==> config.mk <==
export PLATFORM = asap7
export DESIGN_NAME = intrpt_cntrl_mode
export DESIGN_NICKNAME = d
export VERILOG_FILES = /design/src/rtl/intrpt_cntrl_mode.sv
export SDC_FILE = /design/constraint.sdc
export NUM_CORES = 1
export LEC_CHECK = 0
export ABC_AREA = 1
export BUFFER_PORTS_ARGS = -buffer_cell BUFx4_ASAP7_75t_R
export CORE_MARGIN = 2
export CORE_UTILIZATION = 50
export CORNER = TC
export DETAILED_ROUTE_END_ITERATION = 10
export GPL_TIMING_DRIVEN = 1
export PLACE_DENSITY = 0.77
export SETUP_SLACK_MARGIN = 2.0
export SKIP_LAST_GASP = 1
export SLEW_MARGIN = 10
export SYNTH_ARGS = -nofsm -noshare
export SYNTH_HDL_FRONTEND = slang
export SYNTH_SLANG_ARGS = --single-unit
==> constraint.sdc <==
# times in ps, capacitances in fF
create_clock -name pclk_i -period 3190 [get_ports pclk_i]
set_input_delay 957 -clock pclk_i [delete_from_list [all_inputs] [get_ports pclk_i]]
set_output_delay 957 -clock pclk_i [all_outputs]
set_load 2 [all_outputs]
==> src/rtl/intrpt_cntrl_mode.sv <==
// intrpt_cntrl_mode: prioritised interrupt controller with edge/level
// sources, APB register port and a single-grant handshake to the core.
module intrpt_cntrl_mode #(
    parameter int NUM_PHES   = 16,
    parameter int PRI_WIDTH  = 4,
    parameter int DATA_WIDTH = 32,
    parameter int ADDR_WIDTH = $clog2(NUM_PHES + 4),
    parameter int ID_WIDTH   = $clog2(NUM_PHES)
) (
    input  logic                  pclk_i,
    input  logic                  prst_i,
    input  logic                  psel_i,
    input  logic                  penable_i,
    input  logic                  pwrite_i,
    input  logic [ADDR_WIDTH-1:0] paddr_i,
    input  logic [DATA_WIDTH-1:0] pwdata_i,
    output logic                  pready_o,
    output logic                  perror_o,
    output logic [DATA_WIDTH-1:0] prdata_o,
    input  logic [NUM_PHES-1:0]   intr_active_i,
    output logic                  intr_valid_o,
    output logic [ID_WIDTH-1:0]   intrt_to_be_serviced_o,
    input  logic                  intrt_serviced_i
);

    localparam logic [ADDR_WIDTH-1:0] A_ENABLE  = ADDR_WIDTH'(NUM_PHES);
    localparam logic [ADDR_WIDTH-1:0] A_MODE    = ADDR_WIDTH'(NUM_PHES + 1);
    localparam logic [ADDR_WIDTH-1:0] A_PENDING = ADDR_WIDTH'(NUM_PHES + 2);
    localparam logic [ADDR_WIDTH-1:0] A_STATUS  = ADDR_WIDTH'(NUM_PHES + 3);

    typedef enum logic [1:0] {
        S_IDLE  = 2'd0,
        S_GRANT = 2'd1,
        S_GAP   = 2'd2
    } state_e;

    state_e                             state_q, state_d;
    logic [ID_WIDTH-1:0]                id_q, id_d;

    logic [NUM_PHES-1:0][PRI_WIDTH-1:0] pri_q, pri_d;
    logic [NUM_PHES-1:0]                enable_q, enable_d;
    logic [NUM_PHES-1:0]                mode_q, mode_d;
    logic [NUM_PHES-1:0]                edge_pend_q, edge_pend_d;
    logic [NUM_PHES-1:0]                sample_q, sample_d;

    logic                               pready_q, pready_d;
    logic                               perror_q, perror_d;
    logic [DATA_WIDTH-1:0]              prdata_q, prdata_d;

    logic                               apb_access;
    logic                               wr_en;
    logic                               rd_en;
    logic                               addr_pri;
    logic                               addr_en;
    logic                               addr_mode;
    logic                               addr_pend;
    logic                               addr_stat;
    logic                               addr_err;
    logic [ID_WIDTH-1:0]                pri_idx;
    logic [DATA_WIDTH-1:0]              rdata;

    logic [NUM_PHES-1:0]                rise;
    logic [NUM_PHES-1:0]                pend_eff;
    logic [NUM_PHES-1:0]                req;
    logic [NUM_PHES-1:0]                wr_clr;
    logic [NUM_PHES-1:0]                ack_clr;

    logic                               win_found;
    logic [ID_WIDTH-1:0]                win_id;
    logic [PRI_WIDTH-1:0]               win_pri;

    logic                               unused_pwdata;

    // Only part of the write bus is meaningful for any register.
    assign unused_pwdata = ^pwdata_i;

    // The access edge is the first access cycle; the pready cycle is not.
    assign apb_access = psel_i & penable_i & ~pready_q;
    assign wr_en      = apb_access & pwrite_i;
    assign rd_en      = apb_access & ~pwrite_i;

    // Word address decode into the register map.
    always_comb begin
        addr_pri  = (paddr_i < A_ENABLE);
        addr_en   = (paddr_i == A_ENABLE);
        addr_mode = (paddr_i == A_MODE);
        addr_pend = (paddr_i == A_PENDING);
        addr_stat = (paddr_i == A_STATUS);
        addr_err  = ~(addr_pri | addr_en | addr_mode | addr_pend | addr_stat);
        pri_idx   = paddr_i[ID_WIDTH-1:0];
    end

    // Edge bits come from the latch, level bits are the live line.
    always_comb begin
        rise     = intr_active_i & ~sample_q;
        pend_eff = (edge_pend_q & mode_q) | (intr_active_i & ~mode_q);
        req      = pend_eff & enable_q;
    end

    // Highest priority wins; strict compare keeps the lowest index on ties.
    always_comb begin
        win_found = 1'b0;
        win_id    = '0;
        win_pri   = '0;
        for (int n = 0; n < NUM_PHES; n++) begin
            if (req[n] && (!win_found || pri_q[n] > win_pri)) begin
                win_found = 1'b1;
                win_id    = ID_WIDTH'(n);
                win_pri   = pri_q[n];
            end
        end
    end

    // Grant FSM state register.
    always_ff @(posedge pclk_i) begin
        if (prst_i) begin
            state_q <= S_IDLE;
            id_q    <= '0;
        end else begin
            state_q <= state_d;
            id_q    <= id_d;
        end
    end

    // Grant FSM next state; the id is latched once and held through GRANT.
    always_comb begin
        state_d = state_q;
        id_d    = id_q;
        ack_clr = '0;
        unique case (state_q)
            S_IDLE: begin
                if (win_found) begin
                    state_d = S_GRANT;
                    id_d    = win_id;
                end
            end
            S_GRANT: begin
                if (intrt_serviced_i) begin
                    state_d      = S_GAP;
                    ack_clr[id_q] = 1'b1;
                end
            end
            S_GAP: begin
                state_d = S_IDLE;
            end
            default: begin
                state_d = S_IDLE;
            end
        endcase
    end

    // Grant FSM outputs.
    always_comb begin
        intr_valid_o           = (state_q == S_GRANT);
        intrt_to_be_serviced_o = id_q;
    end

    // Configuration writes and edge pending update; a new edge beats any clear.
    always_comb begin
        pri_d    = pri_q;
        enable_d = enable_q;
        mode_d   = mode_q;
        wr_clr   = '0;
        if (wr_en) begin
            if (addr_pri) begin
                pri_d[pri_idx] = pwdata_i[PRI_WIDTH-1:0];
            end else if (addr_en) begin
                enable_d = pwdata_i[NUM_PHES-1:0];
            end else if (addr_mode) begin
                mode_d = pwdata_i[NUM_PHES-1:0];
            end else if (addr_pend) begin
                wr_clr = pwdata_i[NUM_PHES-1:0];
            end
        end
        edge_pend_d = (edge_pend_q & ~wr_clr & ~ack_clr) | (rise & mode_q);
        sample_d    = intr_active_i;
    end

    // Read mux; unmapped addresses and unused bits return zero.
    always_comb begin
        rdata = '0;
        if (addr_pri) begin
            rdata[PRI_WIDTH-1:0] = pri_q[pri_idx];
        end else if (addr_en) begin
            rdata[NUM_PHES-1:0] = enable_q;
        end else if (addr_mode) begin
            rdata[NUM_PHES-1:0] = mode_q;
        end else if (addr_pend) begin
            rdata[NUM_PHES-1:0] = pend_eff;
        end else if (addr_stat) begin
            rdata[ID_WIDTH:0] = {state_q == S_GRANT, id_q};
        end
    end

    // APB response is captured at the access edge and shown for one cycle.
    always_comb begin
        pready_d = apb_access;
        perror_d = apb_access & addr_err;
        prdata_d = rd_en ? rdata : '0;
    end

    // Configuration, pending and APB response registers.
    always_ff @(posedge pclk_i) begin
        if (prst_i) begin
            pri_q       <= '0;
            enable_q    <= '0;
            mode_q      <= '0;
            edge_pend_q <= '0;
            sample_q    <= '0;
            pready_q    <= 1'b0;
            perror_q    <= 1'b0;
            prdata_q    <= '0;
        end else begin
            pri_q       <= pri_d;
            enable_q    <= enable_d;
            mode_q      <= mode_d;
            edge_pend_q <= edge_pend_d;
            sample_q    <= sample_d;
            pready_q    <= pready_d;
            perror_q    <= perror_d;
            prdata_q    <= prdata_d;
        end
    end

    assign pready_o = pready_q;
    assign perror_o = perror_q;
    assign prdata_o = prdata_q;

endmodule

==> metrics.md, run 1 <==
| Metric | Value |
|---|---|
| Status | finished clean |
| Initial Util | 0.5113 |
| Core area | between 300 and 400 sq um |
| CP top delay family | compound AO/OA/AOI/OAI gates |
| First-pass GRT wire length | 6308 um |
| Max cap viols | 0 |
| Critical path class | input port to register |
| Total internal power | roughly 0.000097 W |
| Fin crit period | 3054 ps |
| Vias per std cell | around 7.7 |
| Die Wd | 23.25 um |
| Register area | around 44 sq um |
| Post-route DRC | 0 |
| Startpoint Class | input port |
| Slew headroom | 0.3235 |
| Remaining global-route overflow | 0 |
| CP max stage cell | AOI21x1 |
| WP data arrival | 3128 ps |
| Post-CTS sizing | 0 |
| Slew @ Worst Pin | 216.5 ps |
| Synth-to-layout area growth | 5.863% |
| Die H | 23.25 um |
| Vias in the first global route | approximately 12000 |
| Asr flop ratio synth | 0 |
| Crit end category | register |
| Hold_buf cts | 0 |
| Switching part of the total power | 0.2533 |
| Hold path start | sample_q[9] |
| Final Non-Filler Cells | ~1800 |
| Placer Congestion | approximately 0.58 |
| Final nets | 1673 |
| Post-synthesis cell count | between 1500 and 2000 |
| Max IR drop VDD | between 0.0003 and 0.0004 V |
| Synth Area per Inst | between 0.1 and 0.15 sq um |
| CTS tree | built |
| Share of layout cells above drive strength 1 | 0.2071 |
| Buf+Inv Stages, Crit Path | 11 |
| GRT Util Overall | 0.08919 |
| CP peak stage delay | 66 ps |
| Worst Setup SP | intr_active_i[0] |
| Sequential fraction of the synthesis area | 0.2392 |
| Number of synthesized register bits | 152 |
| Routed Antenna Nets | 0 |
| Clk sinks | 152 |
| RSZ-0062 raised after global routing | false |
| Final setup fails | 0 |
| Final clock skew | approximately 7.8 ps |
| Max Clk Rate | around 330 MHz |
| Drt first pass iters | 4 |
| WL/cell | ~2.2 um |
| Final setup TNS | 0 ps |
| Worst path most repeated cell | AOI21x1 |
| Antenna diode count | 0 |
| Routed vias | between 10000 and 15000 |
| PortBufs | between 60 and 70 |
| Clock power share | 0.476 |
| I/O pin total | 98 |
| CTS Buf Count | 17 |
| Part of the cycle the worst path needs | 0.9573 |
| H-tree depth | 4 |
| Largest net degree at the start of global routing | 84 |
| Sequential Power Share | 0.443 |
| WL final | approximately 4000 um |
| Pins Over Slew Limit | 0 |
| Clk slew on worst S/H paths | between 15 and 20 ps |
| Clk buf depth | 2 |
| LEAKAGE | approximately 200 nW |
| HP Class | register to register |
| Req. time, crit path | between 3000 and 4000 ps |
| Die ar. | around 540 sq um |
| Rows | 70 |
| Worst R2R Start | mode_q[0] |
| Root Buffer | BUFx4 |
| Unique masters post-synth | 35 |
| Gate power share | 0.081 |
| Setup Buffers After CTS | 0 |
| Util after Layout | 0.5413 |
| Yosys warns | 1 |
| Pwr/cell area | ~660 mW/mm^2 |
| Top FF cell, synth | DFFHQNx1 |
| Clk Latency, worst-skew pair | between 80 and 90 ps |
| Placed insts | 1735 |
| Final hold vios | 0 |
| Max FO, Critical Path | 11 |
| HPWL Detailed | slightly above 3000 um |
| Iter 0 DRT Violations | between 300 and 400 |
| Multi-input logic area | between 100 and 150 sq um |
| # fillers | around 1800 |
| Net Sw Power | 0.00003281 W |
| Post-Syn Area | approximately 190 sq um |
==> worst register-to-register path: cells and delay by family, from the launching register on <==
| family | cells | stage delay [ps] |
|---|---|---|
| flip-flops | 1 | 70 |
| buffers and inverters | 12 | 208 |
| AND/OR/NAND/NOR | 42 | 925 |
| AO/OA/AOI/OAI | 33 | 1033 |
==> layout make-up <==
type	instances	share of cell area
flip-flops and latches	152	0.2260
multi-input cells	1116	0.6221
clock buffers	24	0.02646
clock inverters	8	0.008177
well taps	140	0.02081
inverters	235	0.05412
tie cells	16	0.003568
repair buffers	76	0.03873
==> cells in the mapped netlist, types with 6 or more instances <==
library cell	instances	area, sq um
DFFHQNx1	152	44.32
OAI21x1	125	14.58
AO22x1	24	3.149
NAND2x2	6	0.8748
AOI21x1	132	15.40
NAND3x1	63	10.10
AO21x1	38	3.324
INVx2	13	0.7582
AND2x2	62	5.424
NAND2x1	278	24.32
AOI221x1	15	3.062
BUFx6f	7	1.021
BUFx3	6	0.5249
OA21x2	29	2.960
AO32x1	18	2.100
BUFx2	86	6.269
NOR3x1	36	5.774
NOR2x2	12	1.750
AND3x1	42	3.674
AO221x1	18	2.624
NOR2x1	105	9.185
OA211x2	99	11.55
INVx1	220	9.623
==> layer usage <==
| metal | wire, um | part of all wire | vias to the layer above | track usage |
|---|---|---|---|---|
| M4 | 422 | 0.11 | 73 | 0.02283 |
| M6 | 0 | 0 | 0 | 0 |
| M3 | 2000 | 0.50 | 796 | 0.1849 |
| M2 | 1471 | 0.37 | 7451 | 0.2064 |
| M5 | 70 | 0.018 | 0 | 0.01588 |
| M7 | 0 | 0 | - | 0 |
| M1 | - | - | 5371 | - |
==> power groups by stage <==
stage | clock, W | combinational [W] | sequential, W
5_1_grt | 0.0000640 | 0.0000110 | 0.0000573
2_1_floorplan | 0 | 0.00000820 | 0.0000593
3_5_place_dp | 0 | 0.0000104 | 0.0000595
4_1_cts | 0.0000621 | 0.0000104 | 0.0000575
3_3_place_gp | 0 | 0.0000103 | 0.0000594
6_report | 0.0000616 | 0.0000105 | 0.0000574
==> path summary, 6_finish.rpt <==
check,to,slack [ps],depth (start not counted)
hold reg to reg,edge_pend_q[9],55,1
setup / recovery,intrt_to_be_serviced_o[3],136,86
hold / removal,edge_pend_q[9],55,1
setup reg to reg,intrt_to_be_serviced_o[3],944,87
==> logic make-up (layout without fill, tap and decap cells) <==
group | count (synthesis) | after routing | synth area share
DFF | 152 | 152 | 0.2392
AOI/OAI and AO/OA | 505 | 505 | 0.3227
and+or+nand+nor | 611 | 611 | 0.3360
other | 1 | 16 | 0.0002361
buffers and inverters | 338 | 343 | 0.1019
==> registers in the layout, summed over array words and instances, names as in the netlist, 2 cells and up <==
register	flops
mode_q	16
sample_q	16
state_q	2
pri_q	64
intrt_to_be_serviced_o	4
prdata_o	16
edge_pend_q	16
enable_q	16
==> through the flow <==
stage          instance area, sq um  hold slack [ps]    power, W  setup slack [ps]
6_report                      196.1            55.16   0.0001295             136.1
5_1_grt                       196.1            58.07   0.0001322             47.49
4_1_cts                       196.1            56.00   0.0001300             150.2
3_5_place_dp                  189.3            59.74  0.00006984             73.64
3_3_place_gp                  189.3            56.81  0.00006974             90.32
2_1_floorplan                 185.9            56.19  0.00006752             366.1
==> cell usage in the layout, fill, tap and decap left out, drive strengths merged <==
cell     count
AND2        64
AND3        42
AO21        39
AO22        24
AO221       18
AO32        18
AOI21      132
AOI211       2
AOI22        4
AOI221      15
BUF        100
CKINVDC      3
DFFHQN     152
INV        240
NAND2      284
NAND3       64
NOR2       117
NOR3        37
OA21        29
OA211       99
OAI21      125
OR3          3
TIELO       16
No activity file was read; power rests on OpenSTA's default activity.
==> run 2: changes to the inputs <==
==> constraint.sdc (replaced) <==
# times in ps, capacitances in fF
create_clock -name pclk_i -period 3070 [get_ports pclk_i]
set_input_delay 921 -clock pclk_i [delete_from_list [all_inputs] [get_ports pclk_i]]
set_output_delay 921 -clock pclk_i [all_outputs]
set_load 2 [all_outputs]
==> metrics.md, run 2 (synthesis gave the netlist of run 1 again) <==
| Metric | Value |
|---|---|
| Die ar. | 540.5 sq um (unchanged) |
| Routed vias | 13710 (was 13690) |
| Post-CTS sizing | 0 (unchanged) |
| Clk buf depth | 2 (unchanged) |
| I/O pin total | 98 (unchanged) |
| Vias per std cell | 7.751 (was 7.748) |
| R2R setup slack | 877 ps (was 944 ps) |
| Pins Over Slew Limit | 0 (unchanged) |
| Fin crit period | 2961 ps |
| PortBufs | 65 (unchanged) |
| Final setup fails | 0 (unchanged) |
| Root Buffer | BUFx4 (unchanged) |
| R2r endpoint | intrt_to_be_serviced_o[2] (was intrt_to_be_serviced_o[3]) |
| Final instance area | 196.4 sq um (was 196.1 sq um) |
| WL final | 3993 um (was 3965 um) |
| Commonest non-fill, non-tap cells in the layout | NAND2x1, INVx1, DFFHQNx1 (unchanged) |
| Hold_buf cts | 0 (unchanged) |
| M4 WL | 417 um (was 422 um) |
| WP data arrival | 3037 ps (was 3128 ps) |
| Core area | 362.3 sq um (unchanged) |
| Slew @ Worst Pin | 243.5 ps (was 216.5 ps) |
| CP peak stage delay | 68 ps (was 66 ps) |
| Rows | 70 (unchanged) |
| Final hold vios | 0 (unchanged) |
| Startpoint Class | input port (unchanged) |
| Clk sinks | 152 (unchanged) |
| Worst Setup SP | intr_active_i[0] (unchanged) |
| Area after DPL | 189.5 sq um (was 189.3 sq um) |
| Clk slew on worst S/H paths | 20 ps (was 17 ps) |
| GRT Util Overall | 0.08961 (was 0.08919) |
| Critical path class | input port to register (unchanged) |
| Initial Util | 0.5113 (unchanged) |
| HPWL Detailed | 3050 um (was 3046 um) |
| CP max stage cell | OAI21x1 (was AOI21x1) |
| Multi-input logic area | 122.0 sq um (unchanged) |
| Reg with most FFs | pri_q (unchanged) |
| Die H | 23.25 um (unchanged) |
| Clk Latency, worst-skew pair | 92 ps (was 90 ps) |
| Path depth of the worst reg2reg path | 84 (was 87) |
| Max FO, Critical Path | 11 (unchanged) |
| Synth-to-layout area growth | 5.989% (was 5.863%) |
| Slew headroom | 0.2390 (was 0.3235) |
| H-tree depth | 4 (unchanged) |
| Share of layout cells above drive strength 1 | 0.2081 (was 0.2071) |
| Max Clk Rate | 337.8 MHz |
| Iter 0 DRT Violations | 319 (was 370) |
| LEAKAGE | 197.9 nW (was 197.1 nW) |
| Status | finished clean (unchanged) |
| Routed Antenna Nets | 0 (unchanged) |
| Register area | 44.32 sq um (unchanged) |
| Setup Buffers After CTS | 0 (unchanged) |
| Part of the cycle the worst path needs | 0.9644 |
| Placer Congestion | 0.5801 (was 0.5810) |
| Die Wd | 23.25 um (unchanged) |
| Final clock skew | 9.315 ps (was 7.848 ps) |
| RSZ-0062 raised after global routing | false (unchanged) |
| WL M2 | 1501 um (was 1471 um) |
| CTS Buf Count | 17 (unchanged) |
| Flip-flop count of the largest register after layout | 64 (unchanged) |
| Final nets | 1675 (was 1673) |
| First-pass GRT wire length | 6292 um (was 6308 um) |
| Worst R2R Start | mode_q[0] (unchanged) |
| Commonest non-fill, non-tap cell in the layout | NAND2x1 (unchanged) |
| Pwr/cell area | 698.6 mW/mm^2 (was 660.4 mW/mm^2) |
| Max IR drop VDD | 0.0003522 V (was 0.0003328 V) |
| Crit end category | register (unchanged) |
| Max cap viols | 0 (unchanged) |
| Routed wl M3 | 1984 um (was 2000 um) |
| HP Class | register to register (unchanged) |
| Drt first pass iters | 4 (unchanged) |
| Vias in the first global route | 12320 (was 12410) |
| Req. time, crit path | 3146 ps (was 3264 ps) |
| Final setup TNS | 0 ps (unchanged) |
| Largest net degree at the start of global routing | 98 (was 84) |
| WL/cell | 2.257 um (was 2.244 um) |
| CTS tree | built (unchanged) |
| Worst path most repeated cell | NAND2x1 (was AOI21x1) |
| Post-route DRC | 0 (unchanged) |
| Worst Setup EP | intrt_to_be_serviced_o[2] (was intrt_to_be_serviced_o[3]) |
| Remaining global-route overflow | 0 (unchanged) |
| # fillers | 1812 (was 1846) |
| Antenna diode count | 0 (unchanged) |
## run 2: metal layers
metal,track usage,share of wire,up-vias
M7,0,0,-
M6,0,0,0
M5,0.01729,0.022,0
M4,0.02355,0.10,97
M3,0.1831,0.50,787
M2,0.2089,0.38,7452
M1,-,-,5375
## run 2: metrics by stage
step | utilization | instances | total power [W] | setup slack (ps) | hold slack (ps)
3_5_place_dp | 0.5231 | 1737 | 0.00007255 | 44.42 | 57.30
4_1_cts | 0.5420 | 1769 | 0.0001374 | 124.3 | 50.75
3_3_place_gp | 0.5231 | 1737 | 0.00007244 | 69.87 | 56.76
2_1_floorplan | - | 1622 | 0.00007015 | 282.1 | 56.19
6_report | 0.5420 | 1769 | 0.0001372 | 109.2 | 48.23
5_1_grt | 0.5420 | 1769 | 0.0001399 | 13.63 | 51.31
## run 2: worst min-delay path by stage
stage	from	endpoint	cells after the start
final	sample_q[9]	edge_pend_q[9]	1
after global placement	sample_q[9]	edge_pend_q[9]	1
after detailed placement	sample_q[9]	edge_pend_q[9]	1
after floorplan	sample_q[9]	edge_pend_q[9]	1
after CTS	sample_q[9]	edge_pend_q[9]	1
after global routing	sample_q[9]	edge_pend_q[9]	1
## run 2: power breakdown
| part | leakage [nW] | internal [W] | total, W | switching (W) |
|---|---|---|---|---|
| Combinational | 155 | 0.00000381 | 0.0000109 | 0.00000692 |
| Clock | 9.62 | 0.0000397 | 0.0000666 | 0.0000270 |
| Sequential | 33.4 | 0.0000592 | 0.0000597 | 0.000000430 |
## run 2: critical path: cells and delay by family
kind	cells	cell delay (ps)
buf+inv	11	227
simple gates	40	842
compound gates	33	1019
## run 2: final cells by class
| class | count | area share |
|---|---|---|
| Sequential cell | 152 | 0.2257 |
| Tie cell | 16 | 0.003564 |
| Clock buffer | 24 | 0.02784 |
| Multi-Input combinational cell | 1116 | 0.6214 |
| Tap cell | 140 | 0.02079 |
| Timing Repair Buffer | 78 | 0.03958 |
| Inverter | 235 | 0.05405 |
| Clock inverter | 8 | 0.007054 |
==> run 3: changes to the inputs <==
--- a/config.mk
+++ b/config.mk
@@ -12,7 +12,7 @@
 export CORNER = TC
 export DETAILED_ROUTE_END_ITERATION = 10
 export GPL_TIMING_DRIVEN = 1
-export PLACE_DENSITY = 0.77
+export PLACE_DENSITY = 0.7
 export SETUP_SLACK_MARGIN = 2.0
 export SKIP_LAST_GASP = 1
 export SLEW_MARGIN = 10
==> metrics.md, run 3 (synthesis gave the netlist of run 1 again) <==
| Metric | Value |
|---|---|
| Max Clk Rate | 336.8 MHz (was 337.8 MHz) |
| Hold path cells | 1 (unchanged) |
| Req. time, crit path | 3143 ps (was 3146 ps) |
| Final instance area | 196.5 sq um (was 196.4 sq um) |
| Worst R2R Start | mode_q[0] (unchanged) |
| HP Class | register to register (unchanged) |
| Part of the cycle the worst path needs | 0.9672 (was 0.9644) |
| Root Buffer | BUFx4 (unchanged) |
| Flip-flop count of the largest register after layout | 64 (unchanged) |
| Worst path most repeated cell | NAND2x1 (unchanged) |
| Antenna diode count | 0 (unchanged) |
| Max IR drop VDD | 0.0004064 V (was 0.0003522 V) |
| Vias in the first global route | 12120 (was 12320) |
| Post-route DRC | 0 (unchanged) |
| Pwr/cell area | 697.9 mW/mm^2 (was 698.6 mW/mm^2) |
| R2R setup slack | 872 ps (was 877 ps) |
| Top layer in use | M5 (unchanged) |
| Placer Congestion | 0.5731 (was 0.5801) |
| Final setup fails | 0 (unchanged) |
| Status | finished clean (unchanged) |
| Worst slack, placed | 16.77 ps (was 44.42 ps) |
| WL M2 | 1648 um (was 1501 um) |
| Crit end category | register (unchanged) |
| Fin crit period | 2969 ps (was 2961 ps) |
| Max cap viols | 0 (unchanged) |
| Die Wd | 23.25 um (unchanged) |
| Drt first pass iters | 4 (unchanged) |
| Initial Util | 0.5113 (unchanged) |
| Startpoint Class | input port (unchanged) |
| I/O pin total | 98 (unchanged) |
| Area after DPL | 189.1 sq um (was 189.5 sq um) |
| Slew @ Worst Pin | 196.6 ps (was 243.5 ps) |
| Clk buf depth | 2 (unchanged) |
| Hold path start | sample_q[9] (unchanged) |
| Die ar. | 540.5 sq um (unchanged) |
| Commonest non-fill, non-tap cell in the layout | NAND2x1 (unchanged) |
| M4 WL | 348 um (was 417 um) |
| Routed wl M3 | 2006 um (was 1984 um) |
| Final nets | 1672 (was 1675) |
| CTS Buf Count | 17 (unchanged) |
| CTS tree | built (unchanged) |
| Worst Hold End | edge_pend_q[9] (unchanged) |
| Rows | 70 (unchanged) |
| Synth-to-layout area growth | 6.067% (was 5.989%) |
| R2r endpoint | intrt_to_be_serviced_o[1] (was intrt_to_be_serviced_o[2]) |
| CP peak stage delay | 68 ps (about the same) |
| Path depth of the worst reg2reg path | 83 (was 84) |
| WP data arrival | 3042 ps (was 3037 ps) |
| Share of layout cells above drive strength 1 | 0.2066 (was 0.2081) |
| First-pass GRT wire length | 6334 um (was 6292 um) |
| Max FO, Critical Path | 11 (unchanged) |
| Clk Latency, worst-skew pair | 87 ps (was 92 ps) |
| Clk sinks | 152 (unchanged) |
| WL/cell | 2.304 um (was 2.257 um) |
| Final setup TNS | 0 ps (unchanged) |
| Iter 0 DRT Violations | 382 (was 319) |
| WL final | 4069 um (was 3993 um) |
| Clk slew on worst S/H paths | 17 ps (was 20 ps) |
| Pins Over Slew Limit | 0 (unchanged) |
| Post-CTS sizing | 0 (unchanged) |
| RSZ-0062 raised after global routing | false (unchanged) |
| Core area | 362.3 sq um (unchanged) |
| Routed Antenna Nets | 0 (unchanged) |
| PnR worst setup slack | 100.8 ps (was 109.2 ps) |
| PortBufs | 65 (unchanged) |
| Final hold vios | 0 (unchanged) |
| Critical path class | input port to register (unchanged) |
| Remaining global-route overflow | 0 (unchanged) |
| LEAKAGE | 198.0 nW (was 197.9 nW) |
| CP max stage cell | OAI21x1 (unchanged) |
| Commonest non-fill, non-tap cells in the layout | NAND2x1, INVx1, DFFHQNx1 (unchanged) |
| HPWL Detailed | 3070 um (was 3050 um) |
| GRT Util Overall | 0.08989 (was 0.08961) |
| Routed vias | 13660 (was 13710) |
| Reg with most FFs | pri_q (unchanged) |
| H-tree depth | 4 (unchanged) |
| Die H | 23.25 um (unchanged) |
| Vias per std cell | 7.736 (was 7.751) |
| Final clock skew | 6.278 ps (was 9.315 ps) |
| Slew headroom | 0.3855 (was 0.2390) |
| Largest net degree at the start of global routing | 79 (was 98) |
## run 3: final cells by class
class	instances	area, sq um
Fill cell	1893	165.8
Multi-Input combinational cell	1116	122.0
Sequential cell	152	44.32
Inverter	235	10.61
Timing Repair Buffer	75	7.684
Clock buffer	24	5.497
Tap cell	140	4.082
Clock inverter	8	1.589
Tie cell	16	0.6998
## run 3: repair_timing
action	CTS	global route
setup endpoints to repair	0	4
hold buffers	0	0
setup buffers	0	2
## run 3: metrics by stage
stage               instances  hold slack (ps)    util  total power (W)
finish                   1766            56.94  0.5424        0.0001371
global route             1766            57.83  0.5424        0.0001399
CTS                      1764            57.20  0.5416        0.0001374
detailed placement       1732            57.23  0.5220       0.00007258
global placement         1732            56.77  0.5220       0.00007249
floorplan                1622            56.19       -       0.00007015
## run 3: critical path, delay by kind of cell
family	cells	cell delay, ps
buffers and inverters	10	250
AO/OA/AOI/OAI	29	903
AND/OR/NAND/NOR	44	942
## run 3: worst max-delay path by stage
stage                           endpoint  slack [ps]             start
4_1_cts        intrt_to_be_serviced_o[2]          99  intr_active_i[0]
5_1_grt        intrt_to_be_serviced_o[1]           8  intr_active_i[0]
3_3_place_gp   intrt_to_be_serviced_o[2]          33  intr_active_i[0]
3_5_place_dp   intrt_to_be_serviced_o[3]          17  intr_active_i[0]
6_report       intrt_to_be_serviced_o[1]         101  intr_active_i[0]
2_1_floorplan  intrt_to_be_serviced_o[0]         282  intr_active_i[0]
## run 3: metal layers
metal,vias to the layer above,track usage
M7,-,0
M6,0,0
M5,0,0.01358
M4,68,0.02009
M3,650,0.1833
M2,7573,0.2165
M1,5370,-
## run 3: where the power goes
part,leakage (nW),internal (W),switching (W),total [W]
Sequential,33.4,0.0000592,0.000000438,0.0000597
Combinational,155,0.00000381,0.00000696,0.0000109
Clock,9.64,0.0000398,0.0000267,0.0000665
